## src/rtl/fetch_pkg.sv

```systemverilog
// fetch_pkg: shared state encoding and constants for the instruction fetch controller.
package fetch_pkg;
  typedef enum logic [1:0] {IDLE, REQ, WAIT, HOLD} state_t;
  localparam logic [31:0] RESET_PC_DEFAULT = 32'h0000_3000;
  localparam logic [31:0] NOP = 32'h0000_0000;
endpackage

```

## src/rtl/fetch_timeout_ctr.sv

```systemverilog
// fetch_timeout_ctr: counts WAIT cycles without read data and flags the cycle the limit is reached.
module fetch_timeout_ctr #(
  parameter int LIMIT = 255
) (
  input  logic clk,
  input  logic reset,
  input  logic i_clr,
  input  logic i_inc,
  output logic o_hit
);
  logic [7:0] r_cnt;
  assign o_hit = i_inc && (r_cnt == 8'(LIMIT - 1));
  always_ff @(posedge clk or posedge reset)
    if (reset) r_cnt <= '0;
    else if (i_clr) r_cnt <= '0;
    else if (i_inc) r_cnt <= r_cnt + 8'd1;
endmodule

```

## src/rtl/fetch_ctrl.sv

```systemverilog
// fetch_ctrl: req/gnt/rvalid fetch sequencer with one-entry IF/ID buffer and delay-slot-safe redirects.
// Optional FETCH_TIMEOUT_EN adds a WAIT timeout that delivers a NOP and sets a sticky error.
module fetch_ctrl
  import fetch_pkg::*;
#(
  parameter logic [31:0] RESET_PC       = RESET_PC_DEFAULT,
  parameter int          TIMEOUT_CYCLES = 255
) (
  input  logic        clk,
  input  logic        reset,
  input  logic [31:0] pc_in,
  input  logic        redirect_i,
  input  logic        pipe_stall_i,
  output logic        im_req_o,
  output logic [31:0] im_addr_o,
  input  logic        im_gnt_i,
  input  logic        im_rvalid_i,
  input  logic [31:0] im_rdata_i,
  output logic [31:0] instr_o,
  output logic [31:0] pc_o,
  output logic        instr_valid_o,
  output logic        pc_hold_o,
  output logic        pc_load_o,
  output logic        redirect_ack_o,
  output logic        fetch_err_o
);
  state_t      r_state;
  logic [31:0] r_instr, r_pc;
  logic        r_valid;
  logic        w_gnt, w_to;
  logic [1:0]  w_unused_pc;
  assign w_unused_pc    = pc_in[1:0];
  assign w_gnt          = (r_state == REQ) && im_gnt_i;
  assign im_req_o       = (r_state == REQ);
  assign im_addr_o      = {pc_in[31:2], 2'b00};
  // Redirect waits for the delay-slot grant so the slot is always fetched first.
  assign redirect_ack_o = redirect_i && ((r_state == WAIT) || (r_state == HOLD) || w_gnt);
  assign pc_load_o      = redirect_ack_o;
  assign pc_hold_o      = !(w_gnt || redirect_ack_o);
  assign instr_o        = r_instr;
  assign pc_o           = r_pc;
  assign instr_valid_o  = r_valid;
`ifdef FETCH_TIMEOUT_EN
  logic r_err;
  fetch_timeout_ctr #(.LIMIT(TIMEOUT_CYCLES)) u_timeout (
    .clk   (clk),
    .reset (reset),
    .i_clr (w_gnt),
    .i_inc ((r_state == WAIT) && !im_rvalid_i),
    .o_hit (w_to)
  );
  always_ff @(posedge clk or posedge reset)
    if (reset) r_err <= 1'b0;
    else if (w_to) r_err <= 1'b1;
  assign fetch_err_o = r_err;
`else
  logic w_unused_to;
  assign w_unused_to = (TIMEOUT_CYCLES != 0);
  assign w_to        = 1'b0;
  assign fetch_err_o = 1'b0;
`endif
  always_ff @(posedge clk or posedge reset)
    if (reset) begin
      r_state <= IDLE;
      r_instr <= NOP;
      r_pc    <= RESET_PC;
      r_valid <= 1'b0;
    end else
      case (r_state)
        IDLE: r_state <= REQ;
        REQ:
          if (im_gnt_i) begin
            r_pc    <= pc_in;
            r_state <= WAIT;
          end
        WAIT:
          if (im_rvalid_i || w_to) begin
            r_instr <= im_rvalid_i ? im_rdata_i : NOP;
            r_valid <= 1'b1;
            r_state <= HOLD;
          end
        HOLD:
          if (!pipe_stall_i) begin
            r_valid <= 1'b0;
            r_state <= REQ;
          end
      endcase
endmodule

```

## config.mk

```make
export PLATFORM = asap7
export DESIGN_NAME = fetch_ctrl
export DESIGN_NICKNAME = d
export VERILOG_FILES = /design/src/rtl/fetch_pkg.sv /design/src/rtl/fetch_timeout_ctr.sv /design/src/rtl/fetch_ctrl.sv
export SDC_FILE = /design/constraint.sdc
export NUM_CORES = 1
export LEC_CHECK = 0
export BUFFER_PORTS_ARGS = -buffer_cell BUFx4_ASAP7_75t_R
export CAP_MARGIN = 25
export CORE_MARGIN = 1.2
export CORE_UTILIZATION = 50
export CORNER = BC
export CTS_CLUSTER_SIZE = 20
export DETAILED_ROUTE_END_ITERATION = 16
export PLACE_DENSITY = 0.82
export RECOVER_POWER = 50
export SYNTH_ARGS = -nofsm -noshare
export SYNTH_HDL_FRONTEND = slang
export SYNTH_SLANG_ARGS = --single-unit
```

## constraint.sdc

```tcl
# times in ps, capacitances in fF
create_clock -name clk -period 308 [get_ports clk]
set_clock_uncertainty 20 [all_clocks]
set_input_delay 46.2 -clock clk [delete_from_list [all_inputs] [get_ports clk]]
set_output_delay 46.2 -clock clk [all_outputs]
set_load 5 [all_outputs]
```

# ---- Yosys cells after proc, flatten, opt, wreduce, memory -nomap -nowiden
# Index checks and enable logic that the tools add are counted.
# Widths: inputs -> output; s select.
dict set report totals {
  input_bits 70
  ff_bits 67
  output_inout_bits 102
  word_cells 29
}
dict set report op_classes {
  n_eq_ne 6
  n_mux 7
  n_reduce_logical 12
}
# op n
set op_table {}
lappend op_table {{$pmux 2 s4} 1}
lappend op_table {{$mux 2} 3}
lappend op_table {{$reduce_and 3->1} 2}
lappend op_table {{$eq 2x2->1 const B} 2}
lappend op_table {{$ne 2x2->1 const B} 2}
lappend op_table {{$reduce_and 2->1} 2}
lappend op_table {{$logic_or 1x1->1} 3}
lappend op_table {{$eq 2x1->1 const B} 1}
lappend op_table {{$logic_and 1x1->1} 2}
lappend op_table {{$logic_not 2->1} 1}
lappend op_table {{$mux 1} 2}
lappend op_table {{$ne 2x1->1 const B} 1}
lappend op_table {{$pmux 1 s2} 1}
lappend op_table {{$reduce_bool 2->1} 1}
lappend op_table {{$logic_not 1->1} 1}

# ---- Logic depth before layout (Yosys ltp)
# Gate-level depths: netlist (run 1).
dict set report depth {
  word_depth 6
  ltp_mapped 6
  mapped_depth_nobuf 3
}

# ---- Worst setup path before layout (run 1)
# No wires, ideal clock.
dict set report synth_path {
  path_kind {reg-to-output}
  startpoint {reg r_state[0]}
  endpoint {out redirect_ack_o}
  slack_ps 94.8
  stages_incl_launch_ff 7
  arrival_ps 147.0
  required_time_ps 241.8
  path_buffers 3
  path_cell_list {DFFASRHQNx1 BUFx6f INVx5 BUFx2 AO21x1 AND2x2 BUFx2}
}
dict set report synth_between {
  elab_chain_len 4
}
# item line
set synth_lines {}
lappend synth_lines {{start, declared} fetch_ctrl.sv:27} ;# state_t r_state;
lappend synth_lines {{start signal, assigned} fetch_ctrl.sv:64} ;# r_state <= IDLE;
lappend synth_lines {{start signal, assigned} fetch_ctrl.sv:70} ;# IDLE: r_state <= REQ;
lappend synth_lines {{start signal, assigned} fetch_ctrl.sv:74} ;# r_state <= WAIT;
lappend synth_lines {{$eq 2x2->1 / $eq 2x1->1 (equally long branches)} {fetch_ctrl.sv:37, fetch_ctrl.sv:33}}
lappend synth_lines {{$logic_or 1x1->1 / $logic_and 1x1->1 (equally long branches)} {fetch_ctrl.sv:37, fetch_ctrl.sv:33}}
lappend synth_lines {{$logic_or 1x1->1 *} fetch_ctrl.sv:37} ;# assign redirect_ack_o = redirect_i && ((r_state == WAIT) || (r_state == HOLD) || w_gnt);
lappend synth_lines {{$logic_and 1x1->1 *} fetch_ctrl.sv:37}
lappend synth_lines {{end, declared} fetch_ctrl.sv:24} ;# output logic redirect_ack_o,
# Every way passes the cells marked *; elsewhere a longest branch is shown, timed or not.

# ---- Final worst setup path (run 1)
dict set report layout_path {
  startpoint {reg r_state[1]}
  endpoint {out pc_hold_o}
}
dict set report layout_between {
  elab_chain_len 6
}
# item line
set layout_lines {}
lappend layout_lines {{$eq 2x2->1 / $eq 2x1->1 (equally long branches)} {fetch_ctrl.sv:37, fetch_ctrl.sv:33}}
lappend layout_lines {{$logic_or 1x1->1 / $logic_and 1x1->1 (equally long branches)} {fetch_ctrl.sv:37, fetch_ctrl.sv:33}}
lappend layout_lines {{$logic_or 1x1->1} fetch_ctrl.sv:37}
lappend layout_lines {{$logic_and 1x1->1} fetch_ctrl.sv:37}
lappend layout_lines {{$logic_or 1x1->1 *} fetch_ctrl.sv:39} ;# assign pc_hold_o = !(w_gnt || redirect_ack_o);
lappend layout_lines {{$logic_not 1->1 *} fetch_ctrl.sv:39}
lappend layout_lines {{end, declared} fetch_ctrl.sv:22} ;# output logic pc_hold_o,
# Marked as above.

==> summary.txt, run 1 <==
Run status
  • Status: completed

Global routing
  • Routing usage on M2: 20.8%
  • Global routing M3 resource utilization: 16.8%
  • First-pass GRT wire length: 1.97 mm
  • Gr usage total: 9.37%
  • Grt M4 use: 5.57%
  • Largest net degree at the start of global routing: 46
  • Vias in the first global route: 3942
  • Gr ovfl total: 0
  • Global route hottest layer: M2

Power and ir drop
  • Sequential share of power: 35.9%
  • Pwr per Cell Area: 27800 nW/µm²
  • Leakage power: 0.0371 µW
  • Clock share of power: 12.0%
  • P_int: 1130 µW
  • Combinational share of power: 52.1%
  • Sw Ratio: 42.9%
  • Max VDD drop: 8.95 mV
  • Psw: 847 µW

Placement
  • Pre-CTS worst setup slack: 88.0 ps
  • DP Wirelength: 944 µm
  • Global placement routability congestion: 0.540
  • PortBufs: 168

CTS
  • CTS root buf: BUFx2
  • Clock buffer count from CTS: 9
  • Hold-fix buffer count after cts: 0
  • Worst-Skew Late Latency: 45 ps
  • H-tree Lvls: 3
  • Clk sinks: 67
  • Deepest clock path buffer count: 2
  • Number of post-CTS setup repair buffers: 0
  • Post_cts resized: 0
  • Clock transition at path regs: 23 ps
  • CTS tree: done

Detailed routing
  • Drt first pass iters: 4
  • Routed Antenna Nets: 0
  • Mean routed wirelength per cell: 1.82 µm
  • Drt total wl: 1.23 mm
  • Via density: 6.09
  • DRC errors left: 0
  • Initial DRC Count: 80
  • Vias: 4117

Timing
  • Max Clk Rate: 3690 MHz
  • # setup viols final: 0
  • Period utilization: 88.1%
  • Minimum clock period: 271 ps
  • Slew @ Worst Pin: 283 ps
  • Slew Limit Headroom: 11.4%
  • Endpoints failing hold: 0
  • Slew Limit Fails: 0
  • Sum Neg Setup Slack: 0 ps
  • Unrepaired setup endpoints after global routing: no
  • Final worst setup slack: 36.6 ps

Worst setup path
  • CP max-delay cell: DFFASRHQNx1
  • Worst Path Required: 242 ps
  • Crit-path cells: INVx2 -> OR3x1 -> OA21x2 -> BUFx4
  • R2R Path Start: r_state[1]
  • Critical Path End Type: primary output
  • Crit path DAT: 205 ps
  • CP max stage delay: 84 ps
  • Critical Path Start: r_state[1]
  • Critical Path Fanout Max: 18
  • Critical path class: reg2out
  • Startpoint Class: flip-flop

Run
  • Max Cap Violations: 0

Synthesis
  • Top post-synthesis cells by count: INVx1, DFFASRHQNx1, AND4x1, AOI21x1, BUFx2
  • Dominant cells by area after synthesis: DFFASRHQNx1, AOI21x1, AND4x1, INVx1, BUFx2
  • Gate count of the mapped netlist: 408
  • Synth unique cells: 16
  • Seq/Total Area, Yosys: 48.7%
  • Yosys top cell by area: DFFASRHQNx1
  • Post-synth top area share: 48.7%
  • Most frequent cell after synthesis: INVx1
  • Top_reg_cell synth: DFFASRHQNx1
  • Post-synth ARST share: 100%
  • Synthesized area: 52.2 µm²
  • Synth Area per Inst: 0.128 µm²
  • Synthesized flop and latch total: 67
  • Ys Warns: 1

Floorplanning
  • Core area: 101 µm²
  • Die Ht: 12.6 µm
  • Die area: 159 µm²
  • IO Count: 172
  • Initial Util: 51.5%
  • Die width: 12.6 µm
  • Site Rows: 37

Layout
  • Fraction of layout cells with a size suffix above 1: 32.9%
  • Nets: 668
  • Antenna fix cells: 0
  • Finished Core Util: 70.1%
  • Layout area overhead: 36.2%

Hold path
  • Worst hold path class: in2reg
  • Hold Path Origin: im_rdata_i[31]
stage by stage:
step                cell area [µm²]  cells  power, µW  hold slack (ps)
finish                         71.1    676       1980             12.1
global route                   71.1    676       2040             10.3
CTS                            71.2    676       1990             11.6
detailed placement             69.5    661       1760             19.4
global placement               69.5    661       1740             19.0
floorplan                      55.2    476       1430             18.1
cell families (layout without fill, tap and decap cells):
| kind of cell | count (synthesis) | count (layout) | synth area share, % |
|---|---|---|---|
| buffers and inverters | 198 | 324 | 22.1 |
| and+or+nand+nor | 72 | 72 | 13.9 |
| DFF | 67 | 67 | 48.7 |
| AOI/OAI and AO/OA | 69 | 69 | 15.2 |
| other | 2 | 70 | 0.168 |
state kept, by name, summed over array words and instances, names as in the netlist:
name and flops:
instr_valid_o 1, instr_o 32, pc_o 32, r_state 2
power groups by stage:
stage / clock [µW] / sequential [µW] / combinational, µW
floorplan: 0 / 690 / 737
global placement: 0 / 715 / 1030
detailed placement: 0 / 719 / 1040
CTS: 238 / 709 / 1040
global route: 247 / 719 / 1070
finish: 237 / 710 / 1030
layout make-up:
| type | count | area (µm²) |
|---|---|---|
| Multi-Input combinational cell | 141 | 15.2 |
| Fill cell | 576 | 30.3 |
| Sequential cell | 67 | 25.4 |
| Clock buffer | 15 | 1.68 |
| Timing Repair Buffer | 174 | 17.6 |
| Inverter | 135 | 5.98 |
| Tap cell | 74 | 2.16 |
| Tie cell | 70 | 3.06 |
per-layer routing:
metal	wire length [µm]	share of wire, %
M2	436	35
M3	558	45
M4	169	14
M5	64	5.2
M6	0	0
M7	0	0
path summary, 6_finish.rpt:
check	cells past startpoint	slack, ps	to
worst max-delay path	4	37	pc_hold_o
worst min-delay path	4	12	instr_o[31]
worst max register to register	4	80	pc_o[14]
worst min register to register	1	20	instr_o[15]
max in group asynchronous	3	95	instr_o[19]
min in group asynchronous	2	54	pc_o[18]
worst max-delay path, delay by kind of cell (launching register included):
kind	cells	cell delay, ps
AO/OA/AOI/OAI	1	14
buffers and inverters	2	36
flip-flops	1	84
AND/OR/NAND/NOR	1	25
cells in the final DEF (no fill, tap or decap):
cell type / instances
AO21x1: 2
AND2x2: 4
INVx5: 1
BUFx3: 4
INVx2: 1
BUFx12: 3
INVx1: 133
BUFx4: 168
BUFx8: 1
TIELOx1: 3
AND4x1: 64
BUFx2: 13
TIEHIx1: 67
AOI21x1: 64
DFFASRHQNx1: 67
OA21x2: 3
OR3x1: 4
Power figures use the tool's default switching activity.
==> inputs of run 2 (changes only) <==
--- a/config.mk
+++ b/config.mk
@@ -14,2 +14,3 @@
 export DETAILED_ROUTE_END_ITERATION = 16
+export GPL_ROUTABILITY_DRIVEN = 0
 export PLACE_DENSITY = 0.82
==> constraint.sdc (replaced) <==
# times in ps, capacitances in fF
create_clock -name clk -period 308 [get_ports clk]
set_clock_uncertainty 20 [all_clocks]
set_input_delay 61.6 -clock clk [delete_from_list [all_inputs] [get_ports clk]]
set_output_delay 61.6 -clock clk [all_outputs]
set_load 5 [all_outputs]
==> summary.txt, run 2 (synthesized netlist as in run 1, its figures left out) <==
Layout
  • Antenna fix cells: 0 (unchanged)
  • Most frequent cells in the layout: BUFx4, INVx1, DFFASRHQNx1, TIEHIx1
  • Fraction of layout cells with a size suffix above 1: 32.8% (-0.11 points)
  • Fill count: 566 (-1.7%)
  • Nets: 669 (+0.15%)
  • Post-route cell area: 70.5 µm² (-0.78%)
  • Leading cell type in the layout, fill and taps excluded: BUFx4
  • Finished Core Util: 69.6% (-0.55 points)
  • Layout area overhead: 35.1%

Timing
  • Max Clk Rate: 3570 MHz (-3.2%)
  • Endpoints failing hold: 0 (unchanged)
  • Minimum clock period: 280 ps (+9.06 ps)
  • Slew Limit Fails: 0 (unchanged)
  • Slew @ Worst Pin: 288 ps (+4.81 ps)
  • Sum Neg Setup Slack: 0 ps (unchanged)
  • Period utilization: 91.0% (+2.9 points)
  • Slew Limit Headroom: 9.91% (-1.5 points)
  • Unrepaired setup endpoints after global routing: no
  • # setup viols final: 0 (unchanged)

CTS
  • Clock buffer count from CTS: 9 (unchanged)
  • Worst-Skew Late Latency: 44 ps (about the same)
  • CTS root buf: BUFx2
  • Post_cts resized: 0 (unchanged)
  • Clock transition at path regs: 21 ps (-2 ps)
  • CTS tree: done
  • H-tree Lvls: 3 (unchanged)
  • Hold-fix buffer count after cts: 0 (unchanged)
  • Deepest clock path buffer count: 2 (unchanged)
  • Clk sinks: 67 (unchanged)
  • Number of post-CTS setup repair buffers: 0 (unchanged)

Worst setup path
  • R2R Path Start: r_state[1]
  • Critical path class: reg2out
  • Worst R2R Path Depth: 4 (unchanged)
  • Startpoint Class: flip-flop
  • Crit path DAT: 199 ps (-6 ps)
  • Critical Path End Type: primary output
  • Critical Path Fanout Max: 36 (+18)
  • R2R Setup Slk: 75 ps (-6 ps)
  • Critical Path Start: r_state[0]
  • WP buf/inv: 2 (unchanged)
  • Worst path top cell family by delay: flip-flops
  • CP max stage delay: 62 ps (-22 ps)
  • R2R Path End: instr_o[25]
  • Worst Path Required: 226 ps (-15 ps)
  • CP max-delay cell: DFFASRHQNx1
  • Crit-path cells: INVx5 -> AO21x1 -> AND2x2 -> BUFx4

Detailed routing
  • Routed Antenna Nets: 0 (unchanged)
  • Via density: 6.03 (-0.97%)
  • Initial DRC Count: 115 (+44%)
  • Drt first pass iters: 3 (-1)
  • Mean routed wirelength per cell: 1.77 µm (-2.5%)
  • Vias: 4071 (-1.1%)
  • DRC errors left: 0 (unchanged)
  • Drt total wl: 1.20 mm (-2.6%)

Power and ir drop
  • Psw: 839 µW (-0.95%)
  • Sw Ratio: 43.9% (+1.1 points)
  • Clock share of power: 8.8% (-3.2 points)
  • Max VDD drop: 8.36 mV (-6.6%)
  • P_int: 1070 µW (-5.1%)
  • Combinational share of power: 54.7% (+2.6 points)
  • Pwr per Cell Area: 27100 nW/µm² (-2.6%)
  • Sequential share of power: 36.4% (+0.5 points)
  • Leakage power: 0.0365 µW (-1.6%)

Global routing
  • Gr ovfl total: 0 (unchanged)
  • Gr usage total: 9.21% (-0.16 points)
  • First-pass GRT wire length: 1.95 mm (-0.86%)
  • Vias in the first global route: 3951 (+0.23%)
  • Largest net degree at the start of global routing: 46 (unchanged)

Run status
  • Status: completed

Floorplanning
  • Die area: 159 µm² (unchanged)
  • Die Ht: 12.6 µm (unchanged)
  • Initial Util: 51.5% (unchanged)
  • Site Rows: 37 (unchanged)
  • Core area: 101 µm² (unchanged)
  • Die width: 12.6 µm (unchanged)
  • IO Count: 172 (unchanged)

Placement
  • DP Wirelength: 925 µm (-2.1%)
  • DP Area: 69.6 µm² (+0.13%)
  • PortBufs: 168 (unchanged)

Hold path
  • Hold Path Origin: instr_o[6]
  • Worst hold path class: reg2reg
  • Hold path depth: 1 (-3)
  • Hold EP: instr_o[6]

Run
  • Max Cap Violations: 0 (unchanged)
-- run 2: area by class of cell --
cell class                 count  area (µm²)  share of cell area, %
timing repair buffer         175        17.7                   25.1
clock buffer                  13        1.05                   1.49
tap                           74        2.16                   3.06
multi-input combinational    141        15.2                   21.5
inverter                     135        5.98                   8.47
tie                           70        3.06                   4.34
sequential                    67        25.4                   36.0
-- run 2: layer usage --
layer | GRT usage (%) | vias to the layer above | wire [µm] | share of wire (%)
M7 | 0 | - | 0 | 0
M6 | 0 | 0 | 0 | 0
M5 | 3.24 | 0 | 64 | 5.3
M4 | 6.24 | 87 | 175 | 15
M3 | 15.9 | 318 | 532 | 44
M2 | 20.6 | 2129 | 425 | 36
M1 | - | 1537 | - | -
-- run 2: how the worst max path moves through the flow --
| stage | slack (ps) | end | depth (start not counted) |
|---|---|---|---|
| global placement | 62 | pc_hold_o | 5 |
| CTS | 28 | redirect_ack_o | 4 |
| global route | 20 | redirect_ack_o | 4 |
| detailed placement | 60 | pc_hold_o | 5 |
| floorplan | 48 | pc_o[12] | 1 |
| finish | 28 | redirect_ack_o | 4 |
-- run 2: worst register-to-register path, stage delays in order (launching register included) --
cell and delay [ps]:
DFFASRHQNx1 47, BUFx2 48, OR3x1 34, BUFx3 38, AOI21x1 32
-- run 2: per-stage QoR --
step / setup WS (ps) / cells / power (µW) / hold WS, ps
after detailed placement: 60.4 / 662 / 1760 / 19.4
after CTS: 28.5 / 675 / 1920 / 19.5
after global routing: 19.9 / 675 / 1970 / 20.2
after global placement: 61.5 / 662 / 1750 / 19.0
after floorplan: 48.5 / 476 / 1430 / 18.1
final: 27.6 / 675 / 1910 / 19.2
-- run 2: power by group through the flow --
stage | Combinational [µW] | Sequential (µW) | Clock, µW
2_1_floorplan | 737 | 690 | 0
3_3_place_gp | 1040 | 702 | 0
3_5_place_dp | 1050 | 705 | 0
4_1_cts | 1050 | 695 | 171
5_1_grt | 1090 | 705 | 180
6_report | 1050 | 696 | 168
